This run uses the ASAP7 PDK with modified .lib files. The gates' delay, capacitance and power values were changed, so the results differ from those of the original ASAP7. The other PDK files (.lef, .gds, wire RC) are unchanged.

===== src/rtl/vt512_wb_image_ingest.sv =====
// rtl/vt512_wb_image_ingest.sv - Wishbone image ingest: control/status registers, sample FIFO, x/y/ch tagged stream
module vt512_wb_image_ingest #(
  parameter int          DATA_WIDTH     = 32,
  parameter int          MAX_IMAGE_SIZE = 512,
  parameter int          NUM_CHANNELS   = 3,
  parameter int          FIFO_DEPTH     = 16,
  parameter logic [31:0] BASE_ADDR      = 32'h414E_0000
) (
  input  logic                              wb_clk_i,
  input  logic                              wb_rst_ni,
  input  logic                              wbs_stb_i,
  input  logic                              wbs_cyc_i,
  input  logic                              wbs_we_i,
  input  logic [3:0]                        wbs_sel_i,
  input  logic [31:0]                       wbs_adr_i,
  input  logic [31:0]                       wbs_dat_i,
  output logic                              wbs_ack_o,
  output logic [31:0]                       wbs_dat_o,
  output logic                              pix_valid_o,
  input  logic                              pix_ready_i,
  output logic [DATA_WIDTH-1:0]             pix_data_o,
  output logic [$clog2(MAX_IMAGE_SIZE)-1:0] pix_x_o,
  output logic [$clog2(MAX_IMAGE_SIZE)-1:0] pix_y_o,
  output logic [1:0]                        pix_ch_o,
  output logic                              pix_last_o,
  output logic                              irq_o
);
  localparam int CW  = $clog2(MAX_IMAGE_SIZE);
  localparam int SW  = CW + 1;
  localparam int AW  = $clog2(FIFO_DEPTH);
  localparam int CNW = AW + 1;
  localparam int PCW = $clog2(MAX_IMAGE_SIZE * MAX_IMAGE_SIZE * 4 + 1);

  typedef enum logic [1:0] {S_IDLE, S_RECV, S_DONE} state_e;

  state_e                state_q, state_d;
  logic                  ack_q, ack_d;
  logic [31:0]           dat_q, dat_d;
  logic                  enable_q, enable_d, irq_en_q, irq_en_d;
  logic                  frame_done_q, frame_done_d, drop_q, drop_d;
  logic [SW-1:0]         img_w_q, img_w_d, img_h_q, img_h_d;
  logic [PCW-1:0]        push_cnt_q, push_cnt_d;
  logic [AW-1:0]         wr_ptr_q, wr_ptr_d, rd_ptr_q, rd_ptr_d;
  logic [CNW-1:0]        cnt_q, cnt_d;
  logic [CW-1:0]         x_q, x_d, y_q, y_d;
  logic [1:0]            ch_q, ch_d;
  logic [DATA_WIDTH-1:0] mem_q [FIFO_DEPTH];

  logic        hit, req, empty, full, pop, data_wr, data_ok, do_push, wr_en, flush;
  logic [15:0] off;
  logic [31:0] rdata, w_m, h_m;
  logic [PCW-1:0] total;
  logic [CW-1:0]  w_last, h_last;
  logic           at_last;

  function automatic logic [31:0] merge(input logic [31:0] old, input logic [31:0] nw,
                                        input logic [3:0] sel);
    merge = old;
    for (int b = 0; b < 4; b++) if (sel[b]) merge[8*b +: 8] = nw[8*b +: 8];
  endfunction

  assign hit     = wbs_adr_i[31:16] == BASE_ADDR[31:16];
  assign off     = wbs_adr_i[15:0];
  assign req     = wbs_cyc_i & wbs_stb_i & ~ack_q;
  assign empty   = cnt_q == '0;
  assign full    = cnt_q == CNW'(FIFO_DEPTH);
  assign pop     = ~empty & pix_ready_i;
  assign data_wr = req & wbs_we_i & hit & (off == 16'h4900);
  assign data_ok = data_wr & (state_q == S_RECV) & (wbs_sel_i == 4'hF);
  // A full FIFO stalls the ack, unless the stream frees a slot this very cycle.
  assign ack_d   = req & ~(data_ok & full & ~pop);
  assign do_push = ack_d & data_ok;
  assign wr_en   = ack_d & wbs_we_i & hit;
  assign total   = PCW'(img_w_q) * PCW'(img_h_q) * PCW'(NUM_CHANNELS);
  assign w_last  = CW'(img_w_q - SW'(1));
  assign h_last  = CW'(img_h_q - SW'(1));
  assign at_last = (x_q == w_last) & (y_q == h_last) & (ch_q == 2'(NUM_CHANNELS - 1));
  assign w_m     = merge(32'(img_w_q), wbs_dat_i, wbs_sel_i);
  assign h_m     = merge(32'(img_h_q), wbs_dat_i, wbs_sel_i);

  always_comb begin
    rdata = '0;
    if (hit) begin
      case (off)
        16'h0000: rdata = {29'd0, irq_en_q, 1'b0, enable_q};
        16'h0004: rdata = {16'd0, 8'(cnt_q), 3'd0, empty, full, drop_q, frame_done_q,
                           state_q != S_IDLE};
        16'h0008: rdata = 32'(img_w_q);
        16'h000C: rdata = 32'(img_h_q);
        default:  rdata = '0;
      endcase
    end
    dat_d = (ack_d & ~wbs_we_i) ? rdata : '0;
  end

  always_comb begin
    state_d = state_q;   enable_d = enable_q;   irq_en_d = irq_en_q;
    frame_done_d = frame_done_q;   drop_d = drop_q;
    img_w_d = img_w_q;   img_h_d = img_h_q;   push_cnt_d = push_cnt_q;
    wr_ptr_d = wr_ptr_q; rd_ptr_d = rd_ptr_q;
    x_d = x_q;   y_d = y_q;   ch_d = ch_q;   flush = 1'b0;
    cnt_d = cnt_q + CNW'(do_push) - CNW'(pop);

    if (wr_en && off == 16'h0004 && wbs_sel_i[0]) begin
      if (wbs_dat_i[1]) frame_done_d = 1'b0;
      if (wbs_dat_i[2]) drop_d = 1'b0;
    end
    if (pop) begin
      rd_ptr_d = rd_ptr_q + AW'(1);
      if (ch_q != 2'(NUM_CHANNELS - 1)) ch_d = ch_q + 2'd1;
      else begin
        ch_d = '0;
        if (x_q != w_last) x_d = x_q + CW'(1);
        else begin
          x_d = '0;
          y_d = (y_q == h_last) ? '0 : y_q + CW'(1);
        end
      end
      if (at_last && state_q == S_DONE) begin
        frame_done_d = 1'b1;
        enable_d     = 1'b0;
        state_d      = S_IDLE;
        push_cnt_d   = '0;
      end
    end
    if (do_push) begin
      wr_ptr_d   = wr_ptr_q + AW'(1);
      push_cnt_d = push_cnt_q + PCW'(1);
      if (push_cnt_q + PCW'(1) == total) state_d = S_DONE;
    end
    if (ack_d && data_wr && !data_ok) drop_d = 1'b1;
    // Geometry is frozen while a frame is in flight.
    if (wr_en && state_q == S_IDLE) begin
      if (off == 16'h0008 && w_m != 0 && w_m <= 32'(MAX_IMAGE_SIZE)) img_w_d = SW'(w_m);
      if (off == 16'h000C && h_m != 0 && h_m <= 32'(MAX_IMAGE_SIZE)) img_h_d = SW'(h_m);
    end
    if (wr_en && off == 16'h0000 && wbs_sel_i[0]) begin
      irq_en_d = wbs_dat_i[2];
      if (wbs_dat_i[1]) begin
        flush = 1'b1;   frame_done_d = 1'b0;   drop_d = 1'b0;   state_d = S_IDLE;
      end else begin
        enable_d = wbs_dat_i[0];
        if (!wbs_dat_i[0]) begin
          flush = 1'b1;   state_d = S_IDLE;
        end else if (state_q == S_IDLE) begin
          state_d = S_RECV;   push_cnt_d = '0;
        end
      end
    end
    if (flush) begin
      wr_ptr_d = '0;   rd_ptr_d = '0;   cnt_d = '0;   push_cnt_d = '0;
      x_d = '0;   y_d = '0;   ch_d = '0;
    end
  end

  always_ff @(posedge wb_clk_i or negedge wb_rst_ni) begin
    if (!wb_rst_ni) begin
      state_q <= S_IDLE;   ack_q <= 1'b0;   dat_q <= '0;
      enable_q <= 1'b0;   irq_en_q <= 1'b0;   frame_done_q <= 1'b0;   drop_q <= 1'b0;
      img_w_q <= SW'(MAX_IMAGE_SIZE);   img_h_q <= SW'(MAX_IMAGE_SIZE);
      push_cnt_q <= '0;   wr_ptr_q <= '0;   rd_ptr_q <= '0;   cnt_q <= '0;
      x_q <= '0;   y_q <= '0;   ch_q <= '0;
    end else begin
      state_q <= state_d;   ack_q <= ack_d;   dat_q <= dat_d;
      enable_q <= enable_d;   irq_en_q <= irq_en_d;
      frame_done_q <= frame_done_d;   drop_q <= drop_d;
      img_w_q <= img_w_d;   img_h_q <= img_h_d;
      push_cnt_q <= push_cnt_d;   wr_ptr_q <= wr_ptr_d;   rd_ptr_q <= rd_ptr_d;   cnt_q <= cnt_d;
      x_q <= x_d;   y_q <= y_d;   ch_q <= ch_d;
    end
  end

  always_ff @(posedge wb_clk_i) begin
    if (do_push) mem_q[wr_ptr_q] <= DATA_WIDTH'(wbs_dat_i);
  end

  assign wbs_ack_o   = ack_q;
  assign wbs_dat_o   = dat_q;
  assign pix_valid_o = ~empty;
  assign pix_data_o  = empty ? '0 : mem_q[rd_ptr_q];
  assign pix_x_o     = x_q;
  assign pix_y_o     = y_q;
  assign pix_ch_o    = ch_q;
  assign pix_last_o  = ~empty & at_last;
  assign irq_o       = frame_done_q & irq_en_q;
endmodule

===== config.mk =====
export PLATFORM = asap7
export DESIGN_NAME = vt512_wb_image_ingest
export DESIGN_NICKNAME = d
export VERILOG_FILES = /design/src/rtl/vt512_wb_image_ingest.sv
export SDC_FILE = /design/constraint.sdc
export NUM_CORES = 1
export LEC_CHECK = 0
export BC_NLDM_LIB_FILES = /design/modified/asap7sc7p5t_AO_RVT_FF_nldm_211120.lib /design/modified/asap7sc7p5t_INVBUF_RVT_FF_nldm_220122.lib /design/modified/asap7sc7p5t_OA_RVT_FF_nldm_211120.lib /design/modified/asap7sc7p5t_SIMPLE_RVT_FF_nldm_211120.lib /design/modified/asap7sc7p5t_SEQ_RVT_FF_nldm_220123.lib
export BUFFER_PORTS_ARGS = -buffer_cell BUFx2_ASAP7_75t_R
export CAP_MARGIN = 0
export CORE_MARGIN = 0.75
export CORE_UTILIZATION = 55
export CORNER = BC
export DETAILED_ROUTE_END_ITERATION = 16
export HOLD_SLACK_MARGIN = 3.0
export PLACE_DENSITY = 0.77
export SYNTH_ARGS = -nofsm -noshare
export SYNTH_HDL_FRONTEND = slang
export SYNTH_SLANG_ARGS = --single-unit

===== constraint.sdc =====
# times in ps, capacitances in fF
create_clock -name wb_clk_i -period 1330 [get_ports wb_clk_i]
set_input_delay 133 -clock wb_clk_i [delete_from_list [all_inputs] [get_ports wb_clk_i]]
set_output_delay 133 -clock wb_clk_i [all_outputs]
set_load 5 [all_outputs]

===== asap7_excerpts/config.mk =====
# Excerpt of asap7/config.mk
# A value set with ?= is a default, which the design's own settings replace.
export DONT_USE_CELLS          = *x1p*_ASAP7* *xp*_ASAP7*
export DONT_USE_CELLS          += SDF* ICG*
export MIN_ROUTING_LAYER       ?= M2
export MIN_CLK_ROUTING_LAYER   ?= M4
export MAX_ROUTING_LAYER       ?= M7

===== asap7_excerpts/tech.lef =====
# Excerpt of asap7/lef/asap7_tech_1x_201209.lef
LAYER M1
  TYPE ROUTING ;
  DIRECTION VERTICAL ;
  PITCH 0.036 ;
  WIDTH 0.018 ;
END M1
LAYER M2
  TYPE ROUTING ;
  DIRECTION HORIZONTAL ;
  WIDTH 0.018 ;
  PITCH 0.045 0.036 ;
END M2
LAYER M3
  TYPE ROUTING ;
  DIRECTION VERTICAL ;
  PITCH 0.036 ;
  WIDTH 0.018 ;
END M3
LAYER M4
  TYPE ROUTING ;
  DIRECTION HORIZONTAL ;
  PITCH 0.048 ;
  WIDTH 0.024 ;
END M4
LAYER M5
  TYPE ROUTING ;
  DIRECTION VERTICAL ;
  PITCH 0.048 ;
  WIDTH 0.024 ;
END M5
LAYER M6
  TYPE ROUTING ;
  DIRECTION HORIZONTAL ;
  PITCH 0.064 ;
  WIDTH 0.032 ;
END M6
LAYER M7
  TYPE ROUTING ;
  DIRECTION VERTICAL ;
  PITCH 0.064 ;
  WIDTH 0.032 ;
  TYPE ROUTING ;
  DIRECTION VERTICAL ;
END M7
# Excerpt of asap7/lef/asap7sc7p5t_28_R_1x_220121a.lef
SITE asap7sc7p5t
  CLASS CORE ;
  SIZE 0.054 BY 0.270 ;
END asap7sc7p5t

===== asap7_excerpts/setRC.tcl =====
# Excerpt of asap7/setRC.tcl
# Resistance in kohm and capacitance in fF, per um of wire. Final timing uses extracted values instead.
set_layer_rc -layer M2 -resistance 4.62311E-02 -capacitance 1.84542E-01
set_layer_rc -layer M3 -resistance 3.63251E-02 -capacitance 1.53955E-01
set_layer_rc -layer M4 -resistance 2.03083E-02 -capacitance 1.89434E-01
set_layer_rc -layer M5 -resistance 1.93005E-02 -capacitance 1.71593E-01
set_layer_rc -layer M6 -resistance 1.18619E-02 -capacitance 1.76146E-01
set_layer_rc -layer M7 -resistance 1.25311E-02 -capacitance 1.47030E-01
set_wire_rc -signal -resistance 3.23151E-02 -capacitance 1.73323E-01
set_wire_rc -clock -resistance 5.13971E-02 -capacitance 1.44549E-01

===== asap7_excerpts/modified/cells.lib =====
/* Modified .lib (not the original ASAP7 values) */
/* An excerpt, not the whole library; the values are the modified ones that the flow read. It holds,
   for a selection of cell families, the type with the most total area after synthesis of the first
   run. It also covers part of the worst setup path after layout of the first run. Delay tables are
   given for some arcs of that path, cut to the rows and columns near its slews and loads. Where
   several tables fit an arc's edges, the slowest sets its delay; tables that set no delay on this
   path are left out. Further tables are examples, with their first few index points only. Units and
   nominal conditions, the same in each file, are given once. Other cells, attributes and tables are
   omitted. */
/* /design/modified/asap7sc7p5t_AO_RVT_FF_nldm_211120.lib (modified) */
library (asap7sc7p5t_AO_RVT_FF_nldm_211120) {
  delay_model : table_lookup;
  capacitive_load_unit (1,ff);
  leakage_power_unit : "1pW";
  time_unit : "1ps";
  voltage_unit : "1V";
  nom_voltage : 0.77;
  lu_table_template (delay_template_7x7_x1) {
    variable_1 : input_net_transition;
    variable_2 : total_output_net_capacitance;
  }
  cell (AO21x1_ASAP7_75t_R) {
    area : 0.08748;
    leakage_power () {
      value : 88.5763;
    }
    pin (Y) {
      direction : output;
      function : "(A1 * A2) + (B)";
      timing () {
        related_pin : "B";
        timing_sense : positive_unate;
        timing_type : combinational;
        when : "(!A1 * A2)";
        cell_fall (delay_template_7x7_x1) {
          index_1 ("5, 10");
          index_2 ("0.72, 1.44, 2.88");
          values ( \
            "11.3893, 13.0484, 15.9306", \
            "12.2365, 13.8969, 16.7706" \
          );
        }
      }
    }
    pin (A1) {
      direction : input;
      capacitance : 0.582808;
    }
    pin (A2) {
      direction : input;
      capacitance : 0.596123;
    }
    pin (B) {
      direction : input;
      capacitance : 0.596395;
    }
  }
}
/* /design/modified/asap7sc7p5t_INVBUF_RVT_FF_nldm_220122.lib (modified) */
library (asap7sc7p5t_INVBUF_RVT_FF_nldm_211120) {
  lu_table_template (delay_template_7x7_x1) {
    variable_1 : input_net_transition;
    variable_2 : total_output_net_capacitance;
  }
  cell (BUFx2_ASAP7_75t_R) {
    area : 0.0729;
    leakage_power () {
      value : 93.0671;
    }
    pin (Y) {
      direction : output;
      function : "A";
      timing () {
        related_pin : "A";
        timing_sense : positive_unate;
        timing_type : combinational;
        cell_rise (delay_template_7x7_x1) {
          index_1 ("5, 10");
          index_2 ("1.44, 2.88");
          values ( \
            "16.5546, 19.5381", \
            "18.5437, 21.5197" \
          );
        }
      }
    }
    pin (A) {
      direction : input;
      capacitance : 0.721303;
    }
  }
  cell (INVx1_ASAP7_75t_R) {
    area : 0.04374;
    leakage_power () {
      value : 26.7453;
    }
    pin (Y) {
      direction : output;
      function : "!A";
      timing () {
        related_pin : "A";
        timing_sense : negative_unate;
        timing_type : combinational;
        cell_rise (delay_template_7x7_x1) {
          index_1 ("10, 20");
          index_2 ("1.44, 2.88");
          values ( \
            "9.21103, 13.2176", \
            "12.1323, 16.878" \
          );
        }
      }
    }
    pin (A) {
      direction : input;
      capacitance : 0.574321;
    }
  }
}
/* /design/modified/asap7sc7p5t_OA_RVT_FF_nldm_211120.lib (modified) */
library (asap7sc7p5t_OA_RVT_FF_nldm_211120) {
  lu_table_template (delay_template_7x7_x1) {
    variable_1 : input_net_transition;
    variable_2 : total_output_net_capacitance;
  }
  power_lut_template (power_template_7x7_x1) {
    variable_1 : input_transition_time;
    variable_2 : total_output_net_capacitance;
  }
  cell (OA211x2_ASAP7_75t_R) {
    area : 0.11664;
    pin (Y) {
      direction : output;
      function : "(A1 * B * C) + (A2 * B * C)";
      timing () {
        related_pin : "C";
        timing_sense : positive_unate;
        timing_type : combinational;
        when : "(A1 * A2 * B)";
        cell_fall (delay_template_7x7_x1) {
          index_1 ("10, 20");
          index_2 ("1.44, 2.88, 5.76");
          values ( \
            "29.5307, 32.5359, 37.302", \
            "32.9098, 35.9201, 40.6706" \
          );
        }
      }
    }
    pin (A1) {
      direction : input;
      capacitance : 0.627753;
    }
    pin (A2) {
      direction : input;
      capacitance : 0.661686;
    }
    pin (B) {
      direction : input;
      capacitance : 0.50694;
    }
    pin (C) {
      direction : input;
      capacitance : 0.518823;
    }
  }
  cell (OA21x2_ASAP7_75t_R) {
    area : 0.10206;
    leakage_power () {
      value : 176.406;
    }
    pin (Y) {
      direction : output;
      function : "(A1 * B) + (A2 * B)";
      internal_power () {
        related_pin : "B";
        when : "(!A1 * A2)";
        rise_power (power_template_7x7_x1) {
          index_1 ("5, 10");
          index_2 ("1.44, 2.88, 5.76");
          values ( \
            "0.19899, 0.208199, 0.218461", \
            "0.193583, 0.202181, 0.212988" \
          );
        }
      }
    }
    pin (A1) {
      direction : input;
      capacitance : 0.717294;
    }
    pin (A2) {
      direction : input;
      capacitance : 0.752248;
    }
    pin (B) {
      direction : input;
      capacitance : 0.738132;
    }
  }
}
/* /design/modified/asap7sc7p5t_SIMPLE_RVT_FF_nldm_211120.lib (modified) */
library (asap7sc7p5t_SIMPLE_RVT_FF_nldm_250407) {
  lu_table_template (delay_template_7x7) {
    variable_1 : input_net_transition;
    variable_2 : total_output_net_capacitance;
  }
  power_lut_template (power_template_7x7) {
    variable_1 : input_transition_time;
    variable_2 : total_output_net_capacitance;
  }
  cell (AND2x2_ASAP7_75t_R) {
    area : 0.08748;
    cell_leakage_power : 84.9922;
    leakage_power () {
      value : 84.9922;
    }
    pin (Y) {
      direction : output;
      function : "(A * B)";
    }
    pin (A) {
      direction : input;
      capacitance : 0.644701;
    }
    pin (B) {
      direction : input;
      capacitance : 0.657793;
    }
  }
  cell (AND4x1_ASAP7_75t_R) {
    area : 0.10206;
    pin (Y) {
      direction : output;
      function : "(A * B * C * D)";
      timing () {
        related_pin : "B";
        timing_sense : positive_unate;
        timing_type : combinational;
        cell_rise (delay_template_7x7) {
          index_1 ("40, 80, 160");
          index_2 ("0.72, 1.44, 2.88");
          values ( \
            "20.0025, 22.2541, 26.0055", \
            "23.5292, 25.8303, 29.6178", \
            "28.7457, 31.1442, 35.0273" \
          );
        }
      }
    }
    pin (A) {
      direction : input;
      capacitance : 0.749653;
    }
    pin (B) {
      direction : input;
      capacitance : 0.699799;
    }
    pin (C) {
      direction : input;
      capacitance : 0.697807;
    }
    pin (D) {
      direction : input;
      capacitance : 0.718264;
    }
  }
  cell (FAx1_ASAP7_75t_R) {
    area : 0.20412;
    cell_leakage_power : 164.336;
    leakage_power () {
      value : 164.336;
    }
    pin (CON) {
      direction : output;
      function : "(!A * !B) + (!A * !CI) + (!B * !CI)";
    }
    pin (SN) {
      direction : output;
      function : "(A * B * !CI) + (A * !B * CI) + (!A * B * CI) + (!A * !B * !CI)";
      timing () {
        related_pin : "B";
        timing_sense : positive_unate;
        timing_type : combinational;
        when : "(A * !CI)";
        cell_rise (delay_template_7x7) {
          index_1 ("10, 20, 40");
          index_2 ("0.72, 1.44, 2.88, 5.76, 11.52");
          values ( \
            "17.9117, 24.1398, 36.3314, 60.3735, 108.096", \
            "19.8785, 26.1606, 38.4016, 62.4949, 110.216", \
            "23.1176, 29.9096, 42.516, 66.7632, 114.529" \
          );
        }
      }
    }
    pin (A) {
      direction : input;
      capacitance : 2.24761;
    }
    pin (B) {
      direction : input;
      capacitance : 2.46618;
    }
    pin (CI) {
      direction : input;
      capacitance : 1.81642;
    }
  }
  cell (NAND2x1_ASAP7_75t_R) {
    area : 0.08748;
    cell_leakage_power : 111.725;
    leakage_power () {
      value : 111.725;
    }
    pin (Y) {
      direction : output;
      function : "(!A) + (!B)";
      timing () {
        related_pin : "A";
        timing_sense : negative_unate;
        timing_type : combinational;
        cell_rise (delay_template_7x7) {
          index_1 ("5, 10, 20");
          index_2 ("0.72, 1.44");
          values ( \
            "8.14269, 10.2451", \
            "9.86368, 11.9786", \
            "12.909, 15.4254" \
          );
        }
      }
      internal_power () {
        related_pin : "B";
        rise_power (power_template_7x7) {
          index_1 ("5, 10");
          index_2 ("0.72, 1.44");
          values ( \
            "0.186474, 0.203877", \
            "0.170076, 0.185174" \
          );
        }
      }
    }
    pin (A) {
      direction : input;
      capacitance : 1.02503;
    }
    pin (B) {
      direction : input;
      capacitance : 1.02652;
    }
  }
  cell (NOR2x1_ASAP7_75t_R) {
    area : 0.08748;
    cell_leakage_power : 42.2031;
    leakage_power () {
      value : 42.2031;
    }
    pin (Y) {
      direction : output;
      function : "(!A * !B)";
      timing () {
        related_pin : "A";
        timing_sense : negative_unate;
        timing_type : combinational;
        cell_fall (delay_template_7x7) {
          index_1 ("5, 10, 20");
          index_2 ("0.72, 1.44");
          values ( \
            "5.6429, 7.08824", \
            "6.86442, 8.32405", \
            "8.72249, 10.5728" \
          );
        }
      }
    }
    pin (A) {
      direction : input;
      capacitance : 1.19838;
    }
    pin (B) {
      direction : input;
      capacitance : 1.21461;
    }
  }
  cell (OR3x1_ASAP7_75t_R) {
    area : 0.08748;
    cell_leakage_power : 117.947;
    leakage_power () {
      value : 117.947;
    }
    pin (Y) {
      direction : output;
      function : "(A) + (B) + (C)";
      timing () {
        related_pin : "A";
        timing_sense : positive_unate;
        timing_type : combinational;
        cell_rise (delay_template_7x7) {
          index_1 ("5, 10");
          index_2 ("0.72, 1.44, 2.88");
          values ( \
            "7.68886, 9.2909, 12.2937", \
            "8.77199, 10.3761, 13.3846" \
          );
        }
      }
    }
    pin (A) {
      direction : input;
      capacitance : 0.601399;
    }
    pin (B) {
      direction : input;
      capacitance : 0.564132;
    }
    pin (C) {
      direction : input;
      capacitance : 0.594567;
    }
  }
  cell (TIEHIx1_ASAP7_75t_R) {
    area : 0.04374;
    cell_leakage_power : 0.67458;
    leakage_power () {
      value : 0.67458;
    }
    pin (H) {
      direction : output;
      function : "1";
    }
  }
  cell (XNOR2x2_ASAP7_75t_R) {
    area : 0.16038;
    cell_leakage_power : 166.714;
    leakage_power () {
      value : 166.714;
    }
    pin (Y) {
      direction : output;
      function : "(A * B) + (!A * !B)";
      timing () {
        related_pin : "B";
        timing_sense : non_unate;
        timing_type : combinational;
        cell_rise (delay_template_7x7) {
          index_1 ("5, 10, 20, 40");
          index_2 ("1.44, 2.88");
          values ( \
            "24.1337, 26.8387", \
            "25.8801, 28.5768", \
            "29.0149, 31.7099", \
            "33.301, 35.9987" \
          );
        }
      }
    }
    pin (A) {
      direction : input;
      capacitance : 1.14717;
    }
    pin (B) {
      direction : input;
      capacitance : 1.0752;
    }
  }
}
/* /design/modified/asap7sc7p5t_SEQ_RVT_FF_nldm_220123.lib (modified) */
library (asap7sc7p5t_SEQ_RVT_FF_nldm_220123) {
  lu_table_template (delay_template_7x7) {
    variable_1 : input_net_transition;
    variable_2 : total_output_net_capacitance;
  }
  power_lut_template (passive_power_template_7x1) {
    variable_1 : input_transition_time;
  }
  cell (DFFASRHQNx1_ASAP7_75t_R) {
    area : 0.37908;
    pin (QN) {
      direction : output;
      function : "IQN";
      timing () {
        related_pin : "CLK";
        timing_sense : non_unate;
        timing_type : rising_edge;
        cell_rise (delay_template_7x7) {
          index_1 ("20, 40");
          index_2 ("23.04, 46.08");
          values ( \
            "129.993, 203.472", \
            "134.76, 208.121" \
          );
        }
      }
    }
    pin (CLK) {
      direction : input;
      capacitance : 0.493089;
    }
    pin (D) {
      direction : input;
      capacitance : 0.61096;
    }
    pin (RESETN) {
      direction : input;
      capacitance : 0.786851;
    }
    pin (SETN) {
      direction : input;
      capacitance : 1.14117;
    }
    ff (IQN,IQNN) {
      clear : "!SETN";
      clocked_on : "CLK";
      next_state : "!D";
      preset : "!RESETN";
    }
  }
  cell (DFFHQNx1_ASAP7_75t_R) {
    area : 0.2916;
    leakage_power () {
      value : 230.568;
    }
    pin (QN) {
      direction : output;
      function : "IQN";
    }
    pin (CLK) {
      direction : input;
      capacitance : 0.51157;
      internal_power () {
        when : "(!D * !QN)";
        fall_power (passive_power_template_7x1) {
          index_1 ("5, 10, 20");
          values ( \
            "0.423364, 0.419947, 0.416905" \
          );
        }
      }
    }
    pin (D) {
      direction : input;
      capacitance : 0.608923;
    }
    ff (IQN,IQNN) {
      clocked_on : "CLK";
      next_state : "!D";
    }
  }
}

Results with the modified .lib:
# [Use of the excerpt's cells after synthesis of the first run]
[synth_cell_usage] cell_type="DFFHQNx1" n=512 area_um2=149.299
[synth_cell_usage] cell_type="OA21x2" n=699 area_um2=71.340
[synth_cell_usage] cell_type="NAND2x1" n=653 area_um2=57.124
[synth_cell_usage] cell_type="DFFASRHQNx1" n=94 area_um2=35.634
[synth_cell_usage] cell_type="BUFx2" n=344 area_um2=25.078
[synth_cell_usage] cell_type="AO21x1" n=276 area_um2=24.144
[synth_cell_usage] cell_type="AND2x2" n=248 area_um2=21.695
[synth_cell_usage] cell_type="XNOR2x2" n=130 area_um2=20.849
[synth_cell_usage] cell_type="OA211x2" n=140 area_um2=16.330
[synth_cell_usage] cell_type="OR3x1" n=165 area_um2=14.434
[synth_cell_usage] cell_type="INVx1" n=309 area_um2=13.516
[synth_cell_usage] cell_type="NOR2x1" n=146 area_um2=12.772
[synth_cell_usage] cell_type="FAx1" n=59 area_um2=12.043
[synth_cell_usage] cell_type="AND4x1" n=23 area_um2=2.347
[synth_cell_usage] cell_type="TIEHIx1" n=1 area_um2=0.044
[synth_cell_usage] cell_type="types not in the excerpt (29)" n=430 area_um2=49.091
[synth_cell_usage] cell_type="total" n=4229 area_um2=525.740

# [Cell delays on the worst setup path of the routed design of the first run]
# Extracted parasitics: loads include the wires, and delays are computed at the effective capacitance, not at the whole load.
[layout_path_start] path_type="register -> register" launch_clk_at_ps=109.1
[layout_arcs] cell_type="DFFASRHQNx1" pins="CLK to QN" edges="rise to rise" input_wire_delay_ps=0.0 input_transition_ps=20.3 load_cap_fF=24.57 arc_delay_ps=133.2
[layout_arcs] cell_type="NOR2x1" pins="B to Y" edges="rise to fall" input_wire_delay_ps=2.1 input_transition_ps=192.7 load_cap_fF=2.34 arc_delay_ps=25.8
[layout_arcs] cell_type="XNOR2x2" pins="B to Y" edges="fall to rise" input_wire_delay_ps=0.1 input_transition_ps=34.6 load_cap_fF=1.21 arc_delay_ps=31.7
[layout_arcs] cell_type="XNOR2x2" pins="B to Y" edges="rise to fall" input_wire_delay_ps=0.1 input_transition_ps=10.3 load_cap_fF=2.54 arc_delay_ps=33.0
[layout_arcs] cell_type="FAx1" pins="B to SN" edges="fall to fall" input_wire_delay_ps=0.2 input_transition_ps=14.0 load_cap_fF=1.02 arc_delay_ps=22.6
[layout_arcs] cell_type="INVx1" pins="A to Y" edges="fall to rise" input_wire_delay_ps=0.1 input_transition_ps=17.4 load_cap_fF=2.63 arc_delay_ps=15.0
[layout_arcs] cell_type="FAx1" pins="B to SN" edges="rise to rise" input_wire_delay_ps=0.3 input_transition_ps=20.8 load_cap_fF=0.67 arc_delay_ps=19.6
[layout_arcs] cell_type="INVx1" pins="A to Y" edges="rise to fall" input_wire_delay_ps=0.1 input_transition_ps=17.6 load_cap_fF=1.95 arc_delay_ps=11.5
[layout_arcs] cell_type="FAx1" pins="CI to CON" edges="fall to rise" input_wire_delay_ps=0.1 input_transition_ps=14.8 load_cap_fF=5.76 arc_delay_ps=29.9
[layout_arcs] cell_type="FAx1" pins="CON to SN" edges="rise to fall" input_wire_delay_ps=0.0 input_transition_ps=57.1 load_cap_fF=0.61 arc_delay_ps=10.2
[layout_arcs] cell_type="INVx1" pins="A to Y" edges="fall to rise" input_wire_delay_ps=0.0 input_transition_ps=14.3 load_cap_fF=2.51 arc_delay_ps=13.6
[layout_arcs] cell_type="FAx1" pins="B to SN" edges="rise to rise" input_wire_delay_ps=0.2 input_transition_ps=19.4 load_cap_fF=6.32 arc_delay_ps=66.0
[layout_arcs] cell_type="[4 not listed]"
[layout_arcs] cell_type="XNOR2x2" pins="A to Y" edges="fall to rise" input_wire_delay_ps=0.3 input_transition_ps=17.2 load_cap_fF=9.67 arc_delay_ps=40.9
[layout_arcs] cell_type="AND4x1" pins="B to Y" edges="rise to rise" input_wire_delay_ps=0.6 input_transition_ps=41.0 load_cap_fF=1.24 arc_delay_ps=21.7
[layout_arcs] cell_type="NOR2x1" pins="A to Y" edges="rise to fall" input_wire_delay_ps=0.1 input_transition_ps=10.7 load_cap_fF=0.83 arc_delay_ps=7.2
[layout_arcs] cell_type="AND3x1" pins="C to Y" edges="fall to fall" input_wire_delay_ps=0.1 input_transition_ps=7.5 load_cap_fF=1.48 arc_delay_ps=10.8
[layout_arcs] cell_type="AO221x1" pins="B1 to Y" edges="fall to fall" input_wire_delay_ps=0.2 input_transition_ps=7.5 load_cap_fF=0.83 arc_delay_ps=15.1
[layout_arcs] cell_type="OA21x2" pins="A2 to Y" edges="fall to fall" input_wire_delay_ps=0.1 input_transition_ps=7.4 load_cap_fF=2.42 arc_delay_ps=19.7
[layout_arcs] cell_type="OA211x2" pins="C to Y" edges="fall to fall" input_wire_delay_ps=0.1 input_transition_ps=11.3 load_cap_fF=0.64 arc_delay_ps=28.3
[layout_arcs] cell_type="AO21x1" pins="B to Y" edges="fall to fall" input_wire_delay_ps=0.0 input_transition_ps=9.4 load_cap_fF=1.08 arc_delay_ps=12.9
[layout_arcs] cell_type="XNOR2x2" pins="B to Y" edges="fall to rise" input_wire_delay_ps=0.1 input_transition_ps=7.2 load_cap_fF=0.73 arc_delay_ps=23.5
[layout_arcs] cell_type="AND5x1" pins="A to Y" edges="rise to rise" input_wire_delay_ps=0.1 input_transition_ps=8.0 load_cap_fF=0.84 arc_delay_ps=19.6
[layout_arcs] cell_type="AND4x1" pins="C to Y" edges="rise to rise" input_wire_delay_ps=0.0 input_transition_ps=9.7 load_cap_fF=2.23 arc_delay_ps=20.7
[layout_arcs] cell_type="AO21x1" pins="A1 to Y" edges="rise to rise" input_wire_delay_ps=0.4 input_transition_ps=15.0 load_cap_fF=0.70 arc_delay_ps=10.5
[layout_path_end] t_arrival_ps=857.6 required_time_ps=1420.1 slack_ps=562.5

Results with the modified .lib:
==> flow_results.xml, run 1 <==
<?xml version="1.0" encoding="UTF-8"?>
<metrics>
  <group name="run_status">
    <metric name="status" unit="">complete, but fails checks</metric>
    <metric name="violated_checks" unit="">slew limit</metric>
  </group>
  <group name="timing">
    <metric name="grt_setup_unrepaired" unit="">no</metric>
    <metric name="hold_ws" unit="ps">24.2</metric>
    <metric name="timing.final.hold_violations" unit="">0</metric>
    <metric name="timing.setup.tns" unit="ps">0</metric>
    <metric name="worst-slew-pin-transition" unit="ps">323</metric>
    <metric name="period_share" unit="">0.577</metric>
    <metric name="maxSlewHeadroom" unit="">-0.0103</metric>
    <metric name="final-max-slew-violation-count" unit="">11</metric>
    <metric name="fin_worst_skew" unit="ps">13.3</metric>
    <metric name="fin_crit" unit="ps">767</metric>
    <metric name="report.final.setup_viol" unit="">0</metric>
    <metric name="max_freq" unit="GHz">1.30</metric>
  </group>
  <group name="finish">
    <metric name="diodes" unit="">0</metric>
    <metric name="multi_input_comb_area" unit="µm²">302</metric>
    <metric name="finalCoreUtilization" unit="">0.566</metric>
    <metric name="fillerInstances" unit="">5022</metric>
    <metric name="regArea" unit="µm²">185</metric>
    <metric name="area.growth.synth_to_final" unit="%">2.29</metric>
    <metric name="number_of_nets_in_the_layout" unit="">4309</metric>
    <metric name="post_route_cells_drive_above_1_share" unit="">0.372</metric>
  </group>
  <group name="logic_synthesis">
    <metric name="netlist_top_cells_area" unit="">DFFHQNx1, OA21x2, NAND2x1</metric>
    <metric name="syn_area" unit="µm²">526</metric>
    <metric name="synth_largest_type_area_fraction" unit="">0.284</metric>
    <metric name="postSynth.asyncResetShare" unit="">0.155</metric>
    <metric name="synth_cell_type_count" unit="">44</metric>
    <metric name="yosys_register_bits" unit="">606</metric>
    <metric name="yosys_warnings" unit="">1</metric>
    <metric name="synth_seq_area_share" unit="">0.352</metric>
    <metric name="synth-main-ff-cell" unit="">DFFHQNx1</metric>
    <metric name="synth_top_area_cell" unit="">DFFHQNx1</metric>
    <metric name="syn_avg_cell_area" unit="µm²">0.124</metric>
    <metric name="synthCells" unit="">4229</metric>
  </group>
  <group name="grt">
    <metric name="grt_first_pass_wirelength" unit="mm">17.1</metric>
    <metric name="globalRouteTotalUtil" unit="">0.126</metric>
    <metric name="overflow" unit="">0</metric>
    <metric name="first_global_vias" unit="">31600</metric>
    <metric name="grt_max_degree" unit="">134</metric>
  </group>
  <group name="setup_path">
    <metric name="cp_data_required_time" unit="ps">1420</metric>
    <metric name="rr_worst_depth" unit="">26</metric>
    <metric name="worstSetupStartpointType" unit="">register</metric>
    <metric name="critPathKind" unit="">register to register</metric>
    <metric name="crit-reg2reg-capture" unit="">state_q[1]</metric>
    <metric name="critPathArrivalTime" unit="ps">858</metric>
    <metric name="timing.critical_path.to_type" unit="">register</metric>
    <metric name="critical_path.max_fanout" unit="">23</metric>
    <metric name="critical_path.reg2reg.startpoint" unit="">img_w_q[1]</metric>
    <metric name="regToRegSetupSlack" unit="ps">563</metric>
  </group>
  <group name="pwr">
    <metric name="design_power_total" unit="mW">1.53</metric>
    <metric name="cellLeakagePower" unit="nW">515</metric>
    <metric name="power.density_cell_area" unit="nW/µm²">2840</metric>
    <metric name="ir_worst_vdd" unit="µV">2470</metric>
  </group>
  <group name="clocking">
    <metric name="worst_skew_pair.late_latency" unit="ps">113</metric>
    <metric name="cts.sink_count" unit="">606</metric>
    <metric name="cts.repair_timing.setup_buffer_count" unit="">0</metric>
    <metric name="clock_tree_from_tritoncts" unit="">built</metric>
    <metric name="cts.path.max_buffers" unit="">3</metric>
    <metric name="cts_inserted_buffers" unit="">27</metric>
    <metric name="clock_tree.root_cell" unit="">BUFx8</metric>
    <metric name="number_of_buffers_inserted_by_hold_repair_at_cts" unit="">0</metric>
    <metric name="cts.reportedPaths.clkPinSlew" unit="ps">24</metric>
    <metric name="post_cts_resized" unit="">0</metric>
    <metric name="maximum_level_of_the_cts_h_tree" unit="">1</metric>
  </group>
  <group name="routing">
    <metric name="routed-via-count" unit="">36400</metric>
    <metric name="routed_wl" unit="mm">11.2</metric>
    <metric name="wl_per_cell" unit="µm">2.50</metric>
    <metric name="detail_route.vias_per_cell" unit="">8.12</metric>
    <metric name="drt_first_iter_violations" unit="">722</metric>
    <metric name="drc" unit="">0</metric>
    <metric name="first_pass_iters" unit="">5</metric>
    <metric name="final_antenna_net_count" unit="">0</metric>
  </group>
  <group name="run">
    <metric name="cap_viol_max_count" unit="">0</metric>
  </group>
  <group name="floorplan">
    <metric name="die_width" unit="µm">32.4</metric>
    <metric name="io_pins" unit="">162</metric>
    <metric name="vertical_die_dimension" unit="µm">32.4</metric>
    <metric name="die_outline_area" unit="µm²">1050</metric>
    <metric name="start_util" unit="">0.553</metric>
    <metric name="std_cell_rows" unit="">114</metric>
    <metric name="core" unit="µm²">951</metric>
  </group>
  <group name="place">
    <metric name="numPortBuffers" unit="">142</metric>
    <metric name="final_gp_congestion" unit="">0.599</metric>
    <metric name="place_hpwl" unit="mm">6.66</metric>
  </group>
  <group name="worst_hold_path">
    <metric name="worstHoldPathType" unit="">input port to asynchronous set/reset pin</metric>
  </group>
</metrics>
-- synth_stat cells (2+ instances only) --
cell type,instances
BUFx2,344
OA33x2,2
AOI211x1,6
AOI21x1,28
DFFASRHQNx1,94
AO21x1,276
NOR2x2,2
AOI22x1,6
AND4x1,23
OA211x2,140
NOR3x1,10
DFFHQNx1,512
OA21x2,699
INVx1,309
AND5x1,7
OAI21x1,59
AND2x2,248
OR3x1,165
NOR2x1,146
AO32x1,3
OA31x2,2
OA22x2,2
NAND2x1,653
OR4x1,34
OR5x1,13
XNOR2x1,3
AND3x1,98
XNOR2x2,130
NAND3x1,9
MAJx2,15
AO221x1,7
BUFx6f,4
XOR2x2,25
AO31x2,4
OAI22x1,3
AO22x1,10
FAx1,59
OR2x2,73
-- critical path, stage by stage (launching register included) --
cell,delay [ps]
DFFASRHQNx1,133
NOR2x1,26
XNOR2x2,32
XNOR2x2,33
FAx1,23
INVx1,15
FAx1,20
INVx1,12
FAx1,40
INVx1,14
FAx1,66
OA222x2,39
OAI21x1,11
OA211x2,28
OR3x1,21
XNOR2x2,41
AND4x1,22
NOR2x1,7
AND3x1,11
AO221x1,15
OA21x2,20
OA211x2,28
AO21x1,13
XNOR2x2,24
AND5x1,20
AND4x1,21
AO21x1,11
-- layout make-up --
| cell class | instances | share of cell area |
|---|---|---|
| Multi-Input combinational cell | 2963 | 0.561 |
| Tap cell | 286 | 0.0155 |
| Clock inverter | 17 | 0.00493 |
| Sequential cell | 606 | 0.344 |
| Clock buffer | 31 | 0.0177 |
| Tie cell | 113 | 0.00919 |
| Timing Repair Buffer | 156 | 0.0226 |
| Inverter | 309 | 0.0253 |
-- layer usage --
layer / wire length, µm / vias up / track usage
M1: - / 13600 / -
M2: 4260 / 20500 / 0.308
M3: 5620 / 2066 / 0.267
M4: 1070 / 196 / 0.0165
M5: 234 / 0 / 0.0167
M6: 0 / 0 / 0
M7: 0 / - / 0
-- metrics by stage --
| step | cells | instance area, µm² | setup WS [ps] |
|---|---|---|---|
| 2_1_floorplan | 4340 | 531 | 595 |
| 3_3_place_gp | 4432 | 525 | 584 |
| 3_5_place_dp | 4432 | 525 | 576 |
| 4_1_cts | 4480 | 537 | 541 |
| 5_1_grt | 4481 | 538 | 539 |
| 6_report | 4481 | 538 | 563 |
-- cells by family (layout without fill, tap and decap cells) --
kind of cell	after synthesis	in the layout	synth area share
other cells	2	113	0.000166
fa+ha+maj	74	74	0.0267
flops	606	606	0.352
compound gates	1250	1250	0.246
xor+xnor	158	158	0.0483
buf+inv	658	513	0.0747
simple gates	1481	1481	0.252
-- where the power goes --
part	total [mW]	leakage, nW	switching, mW	internal [mW]
Sequential	0.403	113	0.0160	0.387
Combinational	0.739	391	0.450	0.289
Clock	0.387	11.5	0.257	0.130
Total	1.53	515	0.722	0.806
-- layout by cell type (no fill, tap or decap), types with 130 or more instances in the layout --
| master | Yosys | routed |
|---|---|---|
| OA21x2 | 699 | 699 |
| NAND2x1 | 653 | 653 |
| DFFHQNx1 | 512 | 512 |
| INVx1 | 309 | 308 |
| AO21x1 | 276 | 276 |
| AND2x2 | 248 | 248 |
| OR3x1 | 165 | 157 |
| NOR2x1 | 146 | 146 |
| BUFx2 | 344 | 141 |
| OA211x2 | 140 | 140 |
| XNOR2x2 | 130 | 130 |
-- how the worst max path moves through the flow --
stage                 from              to  slack [ps]  depth (start not counted)
3_5_place_dp    img_w_q[2]      state_q[1]         576                         26
6_report        img_w_q[1]      state_q[1]         563                         26
2_1_floorplan   img_w_q[1]      state_q[1]         595                         28
5_1_grt         img_w_q[1]      state_q[1]         539                         26
3_3_place_gp    img_w_q[2]      state_q[1]         584                         26
4_1_cts        rd_ptr_q[0]  pix_data_o[11]         541                         11
-- registers in the layout (all words and copies together), names as in the netlist, 5 cells and up --
| name | flops |
|---|---|
| cnt_q | 5 |
| img_h_q | 10 |
| img_w_q | 10 |
| mem_q | 512 |
| pix_x_o | 9 |
| pix_y_o | 9 |
| push_cnt_q | 21 |
| wbs_dat_o | 13 |
Power figures use the tool's default switching activity.
==> run 2: changes to the inputs <==
--- a/config.mk
+++ b/config.mk
@@ -13,7 +13,7 @@
 export CORNER = BC
 export DETAILED_ROUTE_END_ITERATION = 16
 export HOLD_SLACK_MARGIN = 3.0
-export PLACE_DENSITY = 0.77
+export PLACE_DENSITY = 0.8
 export SYNTH_ARGS = -nofsm -noshare
 export SYNTH_HDL_FRONTEND = slang
 export SYNTH_SLANG_ARGS = --single-unit
==> constraint.sdc (replaced) <==
# times in ps, capacitances in fF
create_clock -name wb_clk_i -period 706 [get_ports wb_clk_i]
set_input_delay 70.6 -clock wb_clk_i [delete_from_list [all_inputs] [get_ports wb_clk_i]]
set_output_delay 70.6 -clock wb_clk_i [all_outputs]
set_load 5 [all_outputs]
Results with the modified .lib:
==> flow_results.xml, run 2 (synthesis gave the netlist of run 1 again) <==
<?xml version="1.0" encoding="UTF-8"?>
<metrics>
  <group name="run_status">
    <metric name="status" unit="">complete, but fails checks</metric>
    <metric name="violated_checks" unit="">slew limit</metric>
  </group>
  <group name="timing">
    <metric name="timing.setup.tns" unit="ps">0</metric>
    <metric name="report.final.setup_viol" unit="">0</metric>
    <metric name="grt_setup_unrepaired" unit="">no</metric>
    <metric name="fin_worst_skew" unit="ps">14.3</metric>
    <metric name="period_share" unit="">0.975</metric>
    <metric name="max_freq" unit="GHz">1.45</metric>
    <metric name="maxSlewHeadroom" unit="">-0.265</metric>
    <metric name="timing.final.hold_violations" unit="">0</metric>
    <metric name="final-max-slew-violation-count" unit="">94</metric>
    <metric name="fin_crit" unit="ps">688</metric>
    <metric name="worst-slew-pin-transition" unit="ps">405</metric>
  </group>
  <group name="clocking">
    <metric name="cts_inserted_buffers" unit="">26</metric>
    <metric name="cts.reportedPaths.clkPinSlew" unit="ps">20</metric>
    <metric name="clock_tree_from_tritoncts" unit="">built</metric>
    <metric name="clock_tree.root_cell" unit="">BUFx8</metric>
    <metric name="maximum_level_of_the_cts_h_tree" unit="">1</metric>
    <metric name="cts.sink_count" unit="">606</metric>
    <metric name="worst_skew_pair.late_latency" unit="ps">112</metric>
    <metric name="post_cts_resized" unit="">0</metric>
    <metric name="cts.path.max_buffers" unit="">3</metric>
  </group>
  <group name="setup_path">
    <metric name="maximum_single_stage_delay_on_the_critical_path" unit="ps">77</metric>
    <metric name="critPathArrivalTime" unit="ps">779</metric>
    <metric name="critical_path.reg2reg.startpoint" unit="">img_w_q[1]</metric>
    <metric name="critical_path.slowest_cell" unit="">DFFASRHQNx1</metric>
    <metric name="cp_data_required_time" unit="ps">797</metric>
    <metric name="critical_path.most_common_cell" unit="">XNOR2x2</metric>
    <metric name="critPathKind" unit="">register to register</metric>
    <metric name="cp-startpoint" unit="">img_w_q[1]</metric>
    <metric name="worstSetupStartpointType" unit="">register</metric>
    <metric name="critical_path.max_fanout" unit="">12</metric>
    <metric name="timing.critical_path.to_type" unit="">register</metric>
  </group>
  <group name="grt">
    <metric name="grt_max_degree" unit="">137</metric>
    <metric name="overflow" unit="">0</metric>
    <metric name="globalRouteTotalUtil" unit="">0.124</metric>
    <metric name="grt_first_pass_wirelength" unit="mm">16.9</metric>
    <metric name="first_global_vias" unit="">31500</metric>
  </group>
  <group name="routing">
    <metric name="first_pass_iters" unit="">4</metric>
    <metric name="wl_per_cell" unit="µm">2.42</metric>
    <metric name="m2_length" unit="mm">4.13</metric>
    <metric name="detail_route.vias_per_cell" unit="">8.02</metric>
    <metric name="m3WireLength" unit="mm">5.52</metric>
    <metric name="routed_wl" unit="mm">11.0</metric>
    <metric name="drc" unit="">0</metric>
    <metric name="routed-via-count" unit="">36600</metric>
    <metric name="final_antenna_net_count" unit="">0</metric>
    <metric name="drt_first_iter_violations" unit="">926</metric>
    <metric name="dr_wl_m4" unit="mm">1.18</metric>
  </group>
  <group name="floorplan">
    <metric name="vertical_die_dimension" unit="µm">32.4</metric>
    <metric name="start_util" unit="">0.553</metric>
    <metric name="die_outline_area" unit="µm²">1050</metric>
    <metric name="core" unit="µm²">951</metric>
    <metric name="std_cell_rows" unit="">114</metric>
    <metric name="die_width" unit="µm">32.4</metric>
    <metric name="io_pins" unit="">162</metric>
  </group>
  <group name="pwr">
    <metric name="ir_worst_vdd" unit="µV">4820</metric>
    <metric name="design_power_total" unit="mW">2.80</metric>
    <metric name="power.density_cell_area" unit="nW/µm²">5150</metric>
    <metric name="cellLeakagePower" unit="nW">522</metric>
  </group>
  <group name="finish">
    <metric name="most_frequent_standard_cell_in_the_layout_excluding_fill_and_tap_cells" unit="">OA21x2</metric>
    <metric name="area.growth.synth_to_final" unit="%">3.51</metric>
    <metric name="registers.top_by_ff_count" unit="">mem_q</metric>
    <metric name="number_of_flip_flops_in_the_largest_register" unit="">512</metric>
    <metric name="layoutNonFillerInstCount" unit="">4564</metric>
    <metric name="most-common-layout-cells" unit="">OA21x2, NAND2x1, DFFHQNx1, INVx1, AO21x1</metric>
    <metric name="fillerInstances" unit="">4841</metric>
    <metric name="diodes" unit="">0</metric>
    <metric name="post_route_cells_drive_above_1_share" unit="">0.384</metric>
    <metric name="number_of_nets_in_the_layout" unit="">4392</metric>
  </group>
  <group name="worst_hold_path">
    <metric name="holdCritStartpoint" unit="">wbs_dat_i[6]</metric>
    <metric name="worstHoldPathType" unit="">input port to register</metric>
  </group>
  <group name="place">
    <metric name="place_hpwl" unit="mm">6.77</metric>
    <metric name="final_gp_congestion" unit="">0.596</metric>
    <metric name="placed_cells" unit="">4465</metric>
    <metric name="numPortBuffers" unit="">142</metric>
  </group>
  <group name="run">
    <metric name="cap_viol_max_count" unit="">0</metric>
  </group>
</metrics>
run 2: what timing repair did:
item | in CTS | in global routing
endpoints found under the hold margin | 367 | 1
hold buffers | 41 | 1
setup buffers | 0 | 10
setup endpoints to repair | 0 | 1
run 2: metal layers:
metal,up-vias,global-route usage,part of all wire
M7,-,0,0
M6,0,0,0
M5,0,0.0147,0.019
M4,193,0.0188,0.11
M3,2170,0.263,0.50
M2,20400,0.303,0.37
M1,13800,-,-
run 2: per-stage QoR:
step / setup WS [ps] / hold slack, ps / utilization / area [µm²]
after global placement: 31.7 / 50.7 / 0.556 / 528
final: 17.9 / 8.22 / 0.572 / 544
after global routing: 0.770 / 4.95 / 0.572 / 544
after floorplan: 1.44 / 39.4 / - / 531
after CTS: 17.2 / 3.78 / 0.571 / 543
after detailed placement: 23.9 / 50.7 / 0.556 / 528
run 2: worst paths after layout:
| kind | to | slack (ps) | depth (start not counted) |
|---|---|---|---|
| hold / removal | img_w_q[6] | 8 | 2 |
| max in group asynchronous | img_w_q[9] | 596 | 3 |
| min in group asynchronous | wbs_dat_o[7] | 11 | 3 |
| setup / recovery | state_q[1] | 18 | 25 |
| setup reg to reg | state_q[1] | 18 | 25 |
| hold reg to reg | mem_q[8][0] | 51 | 2 |
run 2: power by group:
group          total, mW  switching [mW]  internal, mW
logic               1.36           0.841         0.523
registers          0.758          0.0296         0.729
clock network      0.680           0.471         0.208
run 2: final cells by class:
class	instances	area (µm²)	area share
multi-input combinational	2963	302	0.554
sequential	606	185	0.340
timing repair buffer	240	18.9	0.0348
inverter	309	13.6	0.0250
tap	286	8.34	0.0153
clock buffer	26	7.90	0.0145
tie	113	4.94	0.00908
clock inverter	21	3.92	0.00721
run 2: critical path, delay by kind of cell (launching register included):
| kind | cells | cell delay (ps) |
|---|---|---|
| flip-flops | 1 | 77 |
| XOR/XNOR | 6 | 193 |
| AND/OR/NAND/NOR | 7 | 115 |
| adder cells (fa/ha/maj) | 2 | 62 |
| AO/OA/AOI/OAI | 8 | 167 |
| buffers and inverters | 2 | 51 |
==> run 3: changes to the inputs <==
--- a/config.mk
+++ b/config.mk
@@ -11,6 +11,7 @@
 export CORE_MARGIN = 0.75
 export CORE_UTILIZATION = 55
 export CORNER = BC
+export CTS_BUF_LIST = BUFx16f_ASAP7_75t_R
 export DETAILED_ROUTE_END_ITERATION = 16
 export HOLD_SLACK_MARGIN = 3.0
 export PLACE_DENSITY = 0.8
Results with the modified .lib:
==> flow_results.xml, run 3 (synthesis gave the netlist of run 1 again) <==
<?xml version="1.0" encoding="UTF-8"?>
<metrics>
  <group name="finish">
    <metric name="number_of_flip_flops_in_the_largest_register" unit="">512</metric>
    <metric name="diodes" unit="">0</metric>
    <metric name="post_route_cells_drive_above_1_share" unit="">0.380</metric>
    <metric name="regArea" unit="µm²">185</metric>
    <metric name="most-common-layout-cells" unit="">OA21x2, NAND2x1, DFFHQNx1, INVx1, AO21x1</metric>
    <metric name="post-route-cell-area" unit="µm²">542</metric>
    <metric name="number_of_nets_in_the_layout" unit="">4360</metric>
    <metric name="area.growth.synth_to_final" unit="%">3.14</metric>
    <metric name="finalCoreUtilization" unit="">0.570</metric>
    <metric name="registers.top_by_ff_count" unit="">mem_q</metric>
    <metric name="most_frequent_standard_cell_in_the_layout_excluding_fill_and_tap_cells" unit="">OA21x2</metric>
    <metric name="fillerInstances" unit="">4838</metric>
    <metric name="multi_input_comb_area" unit="µm²">302</metric>
  </group>
  <group name="routing">
    <metric name="wl_per_cell" unit="µm">2.43</metric>
    <metric name="first_pass_iters" unit="">4</metric>
    <metric name="detail_route.vias_per_cell" unit="">8.03</metric>
    <metric name="drt_first_iter_violations" unit="">931</metric>
    <metric name="m3WireLength" unit="mm">5.49</metric>
    <metric name="final_antenna_net_count" unit="">0</metric>
    <metric name="drc" unit="">0</metric>
    <metric name="routed-via-count" unit="">36400</metric>
    <metric name="dr_wl_m4" unit="mm">1.15</metric>
    <metric name="routed_wl" unit="mm">11.0</metric>
    <metric name="m2_length" unit="mm">4.16</metric>
  </group>
  <group name="pwr">
    <metric name="combinational_cell_fraction_of_total_power" unit="">0.484</metric>
    <metric name="netSwitchingFraction" unit="">0.478</metric>
    <metric name="power.share.sequential" unit="">0.270</metric>
    <metric name="power.switching" unit="mW">1.34</metric>
    <metric name="internal-power" unit="mW">1.46</metric>
    <metric name="ir_worst_vdd" unit="µV">4800</metric>
    <metric name="power.density_cell_area" unit="nW/µm²">5180</metric>
    <metric name="cellLeakagePower" unit="nW">521</metric>
    <metric name="clkPwrFrac" unit="">0.246</metric>
  </group>
  <group name="clocking">
    <metric name="maximum_level_of_the_cts_h_tree" unit="">1</metric>
    <metric name="cts_inserted_buffers" unit="">26</metric>
    <metric name="cts.path.max_buffers" unit="">3</metric>
    <metric name="cts.sink_count" unit="">606</metric>
    <metric name="post_cts_resized" unit="">0</metric>
    <metric name="worst_skew_pair.late_latency" unit="ps">94</metric>
    <metric name="clock_tree_from_tritoncts" unit="">built</metric>
    <metric name="clock_tree.root_cell" unit="">BUFx16f</metric>
    <metric name="cts.reportedPaths.clkPinSlew" unit="ps">30</metric>
  </group>
  <group name="timing">
    <metric name="final-max-slew-violation-count" unit="">63</metric>
    <metric name="timing.setup.tns" unit="ps">0</metric>
    <metric name="maxSlewHeadroom" unit="">-0.209</metric>
    <metric name="report.final.setup_viol" unit="">0</metric>
    <metric name="worst-slew-pin-transition" unit="ps">387</metric>
    <metric name="timing.final.hold_violations" unit="">0</metric>
    <metric name="fin_worst_skew" unit="ps">11.3</metric>
    <metric name="period_share" unit="">0.972</metric>
    <metric name="grt_setup_unrepaired" unit="">no</metric>
    <metric name="fin_crit" unit="ps">686</metric>
    <metric name="final_worst_setup_slack" unit="ps">19.8</metric>
    <metric name="max_freq" unit="GHz">1.46</metric>
  </group>
  <group name="grt">
    <metric name="grt_max_degree" unit="">137</metric>
    <metric name="globalRouteTotalUtil" unit="">0.123</metric>
    <metric name="grt_first_pass_wirelength" unit="mm">16.8</metric>
    <metric name="first_global_vias" unit="">31300</metric>
    <metric name="overflow" unit="">0</metric>
  </group>
  <group name="setup_path">
    <metric name="cp_data_required_time" unit="ps">781</metric>
    <metric name="critical_path.max_fanout" unit="">12</metric>
    <metric name="critPathKind" unit="">register to register</metric>
    <metric name="critPathArrivalTime" unit="ps">761</metric>
    <metric name="worstSetupStartpointType" unit="">register</metric>
    <metric name="timing.critical_path.to_type" unit="">register</metric>
    <metric name="rr_worst_depth" unit="">25</metric>
  </group>
  <group name="floorplan">
    <metric name="vertical_die_dimension" unit="µm">32.4</metric>
    <metric name="die_outline_area" unit="µm²">1050</metric>
    <metric name="die_width" unit="µm">32.4</metric>
    <metric name="core" unit="µm²">951</metric>
    <metric name="io_pins" unit="">162</metric>
    <metric name="start_util" unit="">0.553</metric>
    <metric name="std_cell_rows" unit="">114</metric>
  </group>
  <group name="worst_hold_path">
    <metric name="hold_depth" unit="">2</metric>
    <metric name="worstHoldPathType" unit="">input port to register</metric>
  </group>
  <group name="place">
    <metric name="place_hpwl" unit="mm">6.77</metric>
    <metric name="final_gp_congestion" unit="">0.596</metric>
    <metric name="dp_slack" unit="ps">23.9</metric>
    <metric name="placed_area" unit="µm²">528</metric>
    <metric name="numPortBuffers" unit="">142</metric>
  </group>
  <group name="run_status">
    <metric name="status" unit="">complete, but fails checks</metric>
    <metric name="violated_checks" unit="">slew limit</metric>
  </group>
  <group name="run">
    <metric name="cap_viol_max_count" unit="">0</metric>
  </group>
</metrics>
[run 3: cell type report]
type / count / area share
multi-input cells: 2963 / 0.556
flip-flops and latches: 606 / 0.341
repair buffers: 208 / 0.0306
inverters: 309 / 0.0251
clock buffers: 26 / 0.0154
well taps: 286 / 0.0154
tie cells: 113 / 0.00911
clock inverters: 21 / 0.00723
[run 3: layer usage]
layer / global-route usage / share of wire / vias up
M1: - / - / 13700
M2: 0.302 / 0.38 / 20400
M3: 0.261 / 0.50 / 2073
M4: 0.0193 / 0.10 / 187
M5: 0.0160 / 0.020 / 0
M6: 0 / 0 / 0
M7: 0 / 0 / -
[run 3: per-stage QoR]
step	std cells	hold slack, ps	total power, mW
global route	4532	12.1	2.90
global placement	4465	50.7	2.14
floorplan	4340	39.4	1.91
finish	4532	12.2	2.81
CTS	4522	3.46	2.81
detailed placement	4465	50.7	2.14
[run 3: repair_timing]
action	CTS	global route
setup endpoints to repair	0	1
hold endpoints to repair	65	0
setup buffers	0	10
hold buffers	10	0
[run 3: worst max-delay path, cell delays in order, from the launching register on]
cell and delay (ps):
DFFASRHQNx1 77, BUFx3 38, NOR2x1 13, XNOR2x2 33, XNOR2x2 27, XNOR2x2 34
XOR2x2 34, FAx1 21, INVx1 13, FAx1 41, OA222x2 40, OAI21x1 12
OA211x2 28, OR3x1 21, XNOR2x2 41, AND4x1 22, NOR2x1 7, AND3x1 11
AO221x1 15, OA21x2 20, OA211x2 28, AO21x1 13, XNOR2x2 24, AND5x1 20
AND4x1 21, AO21x1 10
[run 3: worst paths after layout]
| path | from | slack (ps) | endpoint |
|---|---|---|---|
| max reg2reg | img_w_q[1] | 20 | state_q[1] |
| min reg2reg | mem_q[8][0] | 51 | mem_q[8][0] |
| max | img_w_q[1] | 20 | state_q[1] |
| min in group asynchronous | wb_rst_ni | 26 | wbs_dat_o[3] |
| min | wbs_dat_i[18] | 12 | mem_q[2][18] |
| max in group asynchronous | wb_rst_ni | 530 | img_w_q[9] |
[run 3: power by group through the flow]
stage          clock network [mW]  registers [mW]  logic (mW)
2_1_floorplan                   0           0.782        1.12
3_3_place_gp                    0           0.787        1.35
3_5_place_dp                    0           0.788        1.36
4_1_cts                     0.692           0.758        1.36
5_1_grt                     0.726           0.760        1.41
6_report                    0.690           0.758        1.36
